### src/rtl/word_chunk_serializer.sv
// -----------------------------------------------------------------------------
// word_chunk_serializer
//
// Accepts one IN_W-bit word per valid/ready handshake and emits it as NCHUNK
// OUT_W-bit chunks on a second valid/ready handshake. The final chunk of each
// word is flagged with out_last. The word is zero-extended at the top to a
// whole number of chunks. A new word can be accepted in the same cycle that
// the last chunk of the previous word is taken, so a steady stream of words
// leaves no idle cycles between them.
//
// Parameters
//   IN_W       input word width
//   OUT_W      output chunk width
//   MSB_FIRST  0: least-significant chunk first, 1: most-significant first
//
// Ports
//   clk          rising-edge clock
//   rst          asynchronous active-high reset
//   in_valid     input word valid
//   in_ready     word accepted this cycle when in_valid is also high
//   input_data   input word, sampled only on accept
//   out_valid    output chunk valid
//   out_ready    downstream takes the chunk this cycle
//   output_data  current chunk, driven straight from a register
//   out_last     current chunk is the final chunk of its word
// -----------------------------------------------------------------------------
module word_chunk_serializer #(
    parameter int IN_W      = 23,
    parameter int OUT_W     = 5,
    parameter int MSB_FIRST = 0
) (
    input  logic             clk,
    input  logic             rst,
    input  logic             in_valid,
    output logic             in_ready,
    input  logic [IN_W-1:0]  input_data,
    output logic             out_valid,
    input  logic             out_ready,
    output logic [OUT_W-1:0] output_data,
    output logic             out_last
);

    localparam int NCHUNK = (IN_W + OUT_W - 1) / OUT_W;
    localparam int PAD_W  = NCHUNK * OUT_W;
    localparam int IDX_W  = (NCHUNK > 1) ? $clog2(NCHUNK) : 1;
    localparam logic [IDX_W-1:0] LAST_IDX = IDX_W'(NCHUNK - 1);

    localparam logic [0:0] ST_IDLE = 1'b0;
    localparam logic [0:0] ST_SEND = 1'b1;

    logic [0:0]       state_reg, state_next;
    logic [IDX_W-1:0] idx_reg, idx_next;
    logic [PAD_W-1:0] shift_reg, shift_next;
    logic [PAD_W-1:0] padded_word;
    logic [PAD_W-1:0] load_word;
    logic             accept;
    logic             chunk_taken;

    always_comb begin
        padded_word             = '0;
        padded_word[IN_W-1:0]   = input_data;
    end

    // The shift register holds the chunks already in emission order, so the
    // outgoing chunk always sits in the bottom slot and every advance is a
    // plain right shift, whatever the chunk order.
    generate
        for (genvar gi = 0; gi < NCHUNK; gi++) begin : g_order
            localparam int SRC = (MSB_FIRST != 0) ? (NCHUNK - 1 - gi) : gi;
            assign load_word[gi*OUT_W +: OUT_W] = padded_word[SRC*OUT_W +: OUT_W];
        end
    endgenerate

    assign out_valid   = (state_reg == ST_SEND);
    assign out_last    = out_valid && (idx_reg == LAST_IDX);
    assign output_data = shift_reg[OUT_W-1:0];

    // Ready also opens while the last chunk is being taken; this gives
    // zero-bubble word-to-word transfer at the cost of a combinational
    // out_ready -> in_ready path.
    assign in_ready    = (state_reg == ST_IDLE) || (out_valid && out_last && out_ready);
    assign accept      = in_valid && in_ready;
    assign chunk_taken = out_valid && out_ready;

    always_comb begin
        state_next = state_reg;
        idx_next   = idx_reg;
        shift_next = shift_reg;
        if (accept) begin
            state_next = ST_SEND;
            idx_next   = '0;
            shift_next = load_word;
        end else if (chunk_taken) begin
            if (out_last) begin
                state_next = ST_IDLE;
            end else begin
                idx_next   = idx_reg + IDX_W'(1);
                shift_next = shift_reg >> OUT_W;
            end
        end
    end

    always_ff @(posedge clk or posedge rst) begin
        if (rst) begin
            state_reg <= ST_IDLE;
            idx_reg   <= '0;
            shift_reg <= '0;
        end else begin
            state_reg <= state_next;
            idx_reg   <= idx_next;
            shift_reg <= shift_next;
        end
    end

endmodule

### config.mk
export PLATFORM = ihp-sg13g2
export DESIGN_NAME = word_chunk_serializer
export DESIGN_NICKNAME = d
export VERILOG_FILES = /design/src/rtl/word_chunk_serializer.sv
export SDC_FILE = /design/constraint.sdc
export NUM_CORES = 1
export LEC_CHECK = 0
export BUFFER_PORTS_ARGS = -buffer_cell sg13g2_buf_2
export CORE_MARGIN = 25
export CORE_UTILIZATION = 49
export DETAILED_ROUTE_END_ITERATION = 6
export GPL_TIMING_DRIVEN = 0
export MAX_ROUTING_LAYER = Metal4
export PLACE_DENSITY_LB_ADDON = 0.15
export SLEW_MARGIN = 0
export SYNTH_ARGS = -nofsm -noshare
export SYNTH_HDL_FRONTEND = slang
export SYNTH_SLANG_ARGS = --single-unit
### constraint.sdc
create_clock -name clk -period 1 [get_ports clk]
set_clock_uncertainty 0.15 [all_clocks]
set_input_delay 0.1 -clock clk [delete_from_list [all_inputs] [get_ports clk]]
set_output_delay 0.1 -clock clk [all_outputs]
set_load 0.01 [all_outputs]
==> results of run 1 <==
layout make-up:
class / instances / share of cell area [%]
multi-input cells: 107 / 28.8
inverters: 5 / 0.985
plain buffers: 14 / 5.13
repair buffers: 107 / 33.0
clock inverters: 1 / 0.123
flip-flops and latches: 27 / 30.1
clock buffers: 6 / 1.81
power breakdown:
part	switching, mW	internal (mW)
logic	0.949	1.44
clock network	0.247	0.200
registers	0.208	2.10
cell families (layout without fill, tap and decap cells):
kind of cell / count (synthesis) / in the layout
flops: 27 / 27
buf+inv: 20 / 133
simple gates: 91 / 91
mux: 6 / 6
xor+xnor: 1 / 1
compound gates: 9 / 9
cells in the final DEF, fill, tap and decap left out, types with 3 or more instances in the layout:
cell type      count
o21ai_1            5
dlygate4sd3_1     23
nor2_2            24
buf_16             9
buf_2             40
nor3_1             8
dfrbpq_1          23
mux2_1             6
nor2_1            15
buf_1             37
dfrbpq_2           4
nand2_1            4
buf_4              8
buf_8             10
nor3_2            29
inv_1              3
and2_1             6
what timing repair did:
action                                  4_1_cts  5_1_grt
endpoints found under the hold margin        23        0
resized for setup                            62        6
endpoints found under the setup margin       27       28
setup buffers                                34        7
hold buffers                                 23        0
pin swaps                                    19        4
layer usage:
metal	up-vias	GRT usage, %	wire length [um]
Metal4	0	0.119	463
Metal2	698	16.4	3860
Metal3	92	8.71	2760
Metal5	-	-	0
Metal1	755	-	-
worst max-delay path by stage:
stage,endpoint,start
after floorplan,shift_reg[0],idx_reg[2]
final,shift_reg[4],idx_reg[2]
after detailed placement,in_ready,idx_reg[0]
after CTS,in_ready,idx_reg[0]
after global placement,shift_reg[18],rst
after global routing,in_ready,idx_reg[2]
synth_stat cells (3+ instances only):
cell type and instances:
dfrbpq_1 27, and2_1 6, nand2_1 4, nor2b_1 3, inv_1 3, o21ai_1 5
nor3_1 25, buf_1 7, mux2_1 6, nor2_2 12, nor3_2 12, nor2_1 27
stage by stage:
stage | TNS [ns] | total power [mW] | cell area [um^2] | setup WS, ns | hold slack [ns]
floorplan | -0.0855 | 3.26 | 2760 | -0.00839 | 0.0756
global placement | -5.99 | 3.54 | 3070 | -0.172 | 0.135
detailed placement | -11.88 | 3.64 | 3170 | -0.692 | 0.138
CTS | -5.31 | 4.89 | 4330 | -0.246 | 0.0110
global route | -8.47 | 5.38 | 4420 | -0.350 | 0.00199
finish | -6.77 | 5.14 | 4420 | -0.294 | 0.00932
worst reg2reg max path: cells and delay by family, from the launching register on:
| kind | cells | stage delay (ns) |
|---|---|---|
| buffers and inverters | 5 | 0.50 |
| AOI/OAI and AO/OA | 1 | 0.12 |
| DFF | 1 | 0.20 |
| and+or+nand+nor | 3 | 0.20 |
==> flow_metrics.env, run 1 <==
export IMPL_nNetsFinal=294
export IMPL_n_tap_cell=0
export IMPL_min_to="shift_reg[11]"
export IMPL_multi_input_area_mm2=0.00128
export IMPL_die_y_um=124
export IMPL_min_delay_start="input_data[11]"
export IMPL_htreeDepth=2
export IMPL_yosysSeqAreaShare_pct=49.2
export IMPL_fillCellCount=176
export IMPL_synth_nets=181
export IMPL_regArea_mm2=0.00133
export IMPL_cts_tree="built"
export IMPL_dp_hpwl_um=4000
export IMPL_placed_cells=202
export IMPL_yosys_mux_area_fraction_pct=4.05
export IMPL_cp_slowest_stage_delay_ns=0.20
export IMPL_rows=19
export IMPL_clk_pin_slew_ns=0.05
export IMPL_p_leak_nw=105
export IMPL_post_drt_via_cell_ratio=5.79
export IMPL_largest_register_ff_count=23
export IMPL_syn_instance_count=154
export IMPL_area_growth_pct=64.3
export IMPL_worst_slew_pin_slew_ns=0.257
export IMPL_cap_violations=0
export IMPL_ys_ff_latch=27
export IMPL_period_share_pct=129
export IMPL_synthFlopType="dfrbpq_1"
export IMPL_rsz0062_at_grt="true"
export IMPL_hold_class="in2reg"
export IMPL_synth_top_cells_by_area="dfrbpq_1 (49%), nor3_1 (8.4%), nor2_1 (7.3%), nor3_2 (7.3%), nor2_2 (4.9%)"
export IMPL_synth_top_area_share_pct=49.2
export IMPL_firstDrtPassIters=4
export IMPL_ys_warn_count=1
export IMPL_cp_buffers_inverters=5
export IMPL_hold_depth=3
export IMPL_final_util_pct=83.8
export IMPL_synth_compound_gate_area_share_pct=3.51
export IMPL_drt_wl_total_um=7080
export IMPL_worstSkewPairLatency_ns=0.20
export IMPL_critPathRequiredTime_ns=0.92
export IMPL_synth_xor_area_share_pct=0.539
export IMPL_drt_iter0_markers=97
export IMPL_antenna_cells=0
export IMPL_num_vias=1545
export IMPL_status="finished with violations"
export IMPL_gr_total_overflow=0
export IMPL_grt_start_max_net_pins=9
export IMPL_finalHoldViolations=0
export IMPL_r2r_slack_ns=-0.29
export IMPL_drv_fanout=0
export IMPL_crit_cells=9
export IMPL_drive_gt1_share_pct=49.1
export IMPL_grt_pass1_vias=1560
export IMPL_cp_data_arrival_time_ns=1.21
export IMPL_grtUsageTotal_pct=8.44
export IMPL_max_slew_margin_pct=89.7
export IMPL_root_buffer="buf_4"
export IMPL_synth_cell_types=24
export IMPL_crit_type="reg2reg"
export IMPL_die_area_mm2=0.0154
export IMPL_synth_comb_area_leader="simple AND/OR/NAND/NOR gates"
export IMPL_fp_coreArea_mm2=0.00527
export IMPL_gp_congestion=0.624
export IMPL_peakVddDrop_mv=11.4
export IMPL_fin_crit_ns=1.29
export IMPL_synth_top_area_cell="dfrbpq_1"
export IMPL_path_delay_family="buffers and inverters"
export IMPL_ff2ff_path_depth=9
export IMPL_initial_core_util_pct=51.0
export IMPL_crit_path_start_kind="register"
export IMPL_io_buffers=34
export IMPL_ios=35
export IMPL_finalSetupViolCount=28
export IMPL_synth_simple_gate_area_share_pct=32.8
export IMPL_synth_avg_cell_area_um2=17.5
export IMPL_grt_pass1_wl_um=10500
export IMPL_cts_buffer_depth=2
export IMPL_antenna_left=0
export IMPL_die_x_um=124
export IMPL_antenna_found_initial=0
export IMPL_cts_sinks=27
export IMPL_setup_ws_ns=-0.294
export IMPL_instances_no_fill=267
export IMPL_fmax_mhz=773
export IMPL_drt_wirelength_per_cell_um=26.5
export IMPL_powerDensity_mw_per_mm2=1160
export IMPL_crit_path_max_fanout=8
export IMPL_cp_end_kind="register"
export IMPL_path_cells="buf_2 -> buf_8 -> nand2b_2 -> o21ai_1 -> buf_2 -> buf_4 -> buf_8 -> nor2_1 -> nor3_2"
export IMPL_cp_slowest_cell="dfrbpq_2"
export IMPL_r2r_start="idx_reg[2]"
export IMPL_cts_made_buffers=5
export IMPL_drv_slew=0
export IMPL_r2r_end="shift_reg[4]"
export IMPL_drc=0
export IMPL_netlist_area_mm2=0.00269
export IMPL_violations="setup timing"
(Power assumes the default switching activity.)
==> run 2: changes to the inputs <==
- CORE_UTILIZATION: 49 -> 55
- clock period: 1 -> 1.57 ns (I/O delays scaled with it)
==> flow_metrics.env, run 2 (synthesis results as in run 1) <==
export IMPL_cp_data_arrival_time_ns=1.19
export IMPL_crit_type="reg2out"
export IMPL_critPathRequiredTime_ns=1.26
export IMPL_largest_register_ff_count=23
export IMPL_peakVddDrop_mv=9.24
export IMPL_grt_pass1_wl_um=8220
export IMPL_drive_gt1_share_pct=37.2
export IMPL_cts_tree="built"
export IMPL_power_switching_mw=0.660
export IMPL_cp_buffers_inverters=7
export IMPL_finalSetupViolCount=0
export IMPL_power_frac_clock_pct=8.0
export IMPL_firstDrtPassIters=4
export IMPL_drt_iter0_markers=87
export IMPL_switching_share_pct=26.0
export IMPL_dr_max_layer_used="Metal4"
export IMPL_crit_cells=9
export IMPL_cts_sinks=27
export IMPL_cts_buffer_depth=2
export IMPL_grt_start_max_net_pins=9
export IMPL_die_y_um=120
export IMPL_powerDensity_mw_per_mm2=773
export IMPL_status="finished clean"
export IMPL_setup_ws_ns=0.0741
export IMPL_initial_core_util_pct=57.2
export IMPL_period_share_pct=95.3
export IMPL_num_vias=1236
export IMPL_cp_slowest_stage_delay_ns=0.22
export IMPL_p_seq_share_pct=56.7
export IMPL_crit_path_start_kind="register"
export IMPL_dp_worst_setup_slack_ns=-0.260
export IMPL_cap_violations=0
export IMPL_grt_pass1_vias=1269
export IMPL_final_common_cell="buf_2"
export IMPL_gp_congestion=0.623
export IMPL_die_x_um=120
export IMPL_path_cells="buf_16 -> buf_4 -> nor2b_1 -> a21oi_2 -> buf_8 -> buf_8 -> buf_4 -> inv_1 -> buf_2"
export IMPL_hold_class="in2reg"
export IMPL_drt_wl_total_um=5280
export IMPL_post_drt_via_cell_ratio=5.75
export IMPL_crit_path_end="in_ready"
export IMPL_htreeDepth=2
export IMPL_drv_slew=0
export IMPL_dr_wl_metal4_um=155
export IMPL_nNetsFinal=243
export IMPL_worstSkewPairLatency_ns=0.21
export IMPL_drv_fanout=0
export IMPL_metal2_length_um=2870
export IMPL_p_total_mw=2.54
export IMPL_gr_total_overflow=0
export IMPL_dp_hpwl_um=4090
export IMPL_cp_slowest_cell="dfrbpq_2"
export IMPL_clk_pin_slew_ns=0.08
export IMPL_finalHoldViolations=0
export IMPL_cts_made_buffers=5
export IMPL_max_slew_margin_pct=89.9
export IMPL_path_delay_family="buffers and inverters"
export IMPL_fp_coreArea_mm2=0.00470
export IMPL_antenna_left=0
export IMPL_p_comb_share_pct=35.2
export IMPL_io_buffers=34
export IMPL_antenna_found_initial=0
export IMPL_fmax_mhz=668
export IMPL_r2r_slack_ns=0.11
export IMPL_fin_crit_ns=1.50
export IMPL_crit_path_max_fanout=8
export IMPL_cp_end_kind="output pin"
export IMPL_worst_slew_pin_slew_ns=0.252
export IMPL_final_cell_mix="buf_2 (41), nor2_1 (27), dfrbpq_1 (26)"
export IMPL_r2r_end="shift_reg[0]"
export IMPL_internal_power_mw=1.88
export IMPL_drt_wirelength_per_cell_um=24.6
export IMPL_die_area_mm2=0.0144
export IMPL_ff2ff_path_depth=10
export IMPL_antenna_cells=0
export IMPL_n_tap_cell=0
export IMPL_fin_setup_tns_ns=0
export IMPL_wl_metal3_um=2260
export IMPL_rows=18
export IMPL_r2r_start="idx_reg[0]"
export IMPL_setup_worst_path_start="idx_reg[0]"
export IMPL_area_growth_pct=22.2
export IMPL_p_leak_nw=116
export IMPL_grtUsageTotal_pct=7.32
export IMPL_root_buffer="buf_2"
export IMPL_drc=0
export IMPL_ios=35
## run 2: cell types whose count changed in the layout (fill, tap and decap cells not counted), sizes merged
cell | previous run | this run
buf | 104 | 70
dlygate4sd3 | 23 | 5
## run 2: what timing repair did
item                                    4_1_cts  5_1_grt
hold buffers                                  5        0
resized for setup                            10        2
endpoints found under the setup margin       10        9
hold endpoints to repair                      5        0
setup buffers                                 0        3
## run 2: layout make-up
cell class | instances | area (um^2)
clock buffer | 5 | 45.4
buffer | 14 | 221
inverter | 5 | 30.8
sequential | 27 | 1320
fill | 208 | 1420
clock inverter | 1 | 5.44
timing repair buffer | 56 | 559
multi-input combinational | 107 | 1100
## run 2: worst register-to-register path, stage by stage, from the launching register on
cell      delay [ns]
dfrbpq_2        0.22
buf_16          0.07
buf_4           0.10
nor2_2          0.04
a221oi_1        0.15
buf_4           0.13
buf_4           0.12
buf_16          0.08
buf_4           0.12
nor2_2          0.05
nor3_2          0.09
## run 2: how the worst min path moves through the flow
stage,start,end,cells after the start
2_1_floorplan,in_valid,idx_reg[2],3
3_3_place_gp,shift_reg[17],shift_reg[12],2
3_5_place_dp,shift_reg[16],shift_reg[11],2
4_1_cts,in_valid,idx_reg[2],4
5_1_grt,input_data[17],shift_reg[17],3
6_report,in_valid,idx_reg[2],4
## run 2: power groups by stage
| stage | Clock, mW | Combinational, mW | Sequential, mW |
|---|---|---|---|
| floorplan | 0 | 0.625 | 1.43 |
| global placement | 0 | 0.780 | 1.45 |
| detailed placement | 0 | 0.838 | 1.46 |
| CTS | 0.208 | 0.878 | 1.44 |
| global route | 0.232 | 0.986 | 1.47 |
| finish | 0.204 | 0.896 | 1.44 |
## run 2: per-layer routing
| metal | vias up | global-route usage, % |
|---|---|---|
| Metal5 | - | - |
| Metal4 | 0 | 0 |
| Metal3 | 29 | 8.20 |
| Metal2 | 556 | 13.5 |
| Metal1 | 651 | - |
## run 2: stage by stage
| stage | instance area [um^2] | util [%] | hold slack, ns | cells |
|---|---|---|---|---|
| final | 3290 | 69.9 | 0.0200 | 215 |
| after global routing | 3290 | 69.9 | 0.0133 | 215 |
| after CTS | 3260 | 69.2 | 0.0196 | 212 |
| after detailed placement | 3100 | 65.9 | 0.149 | 202 |
| after global placement | 3000 | 63.8 | 0.141 | 188 |
| after floorplan | 2690 | - | 0.133 | 154 |
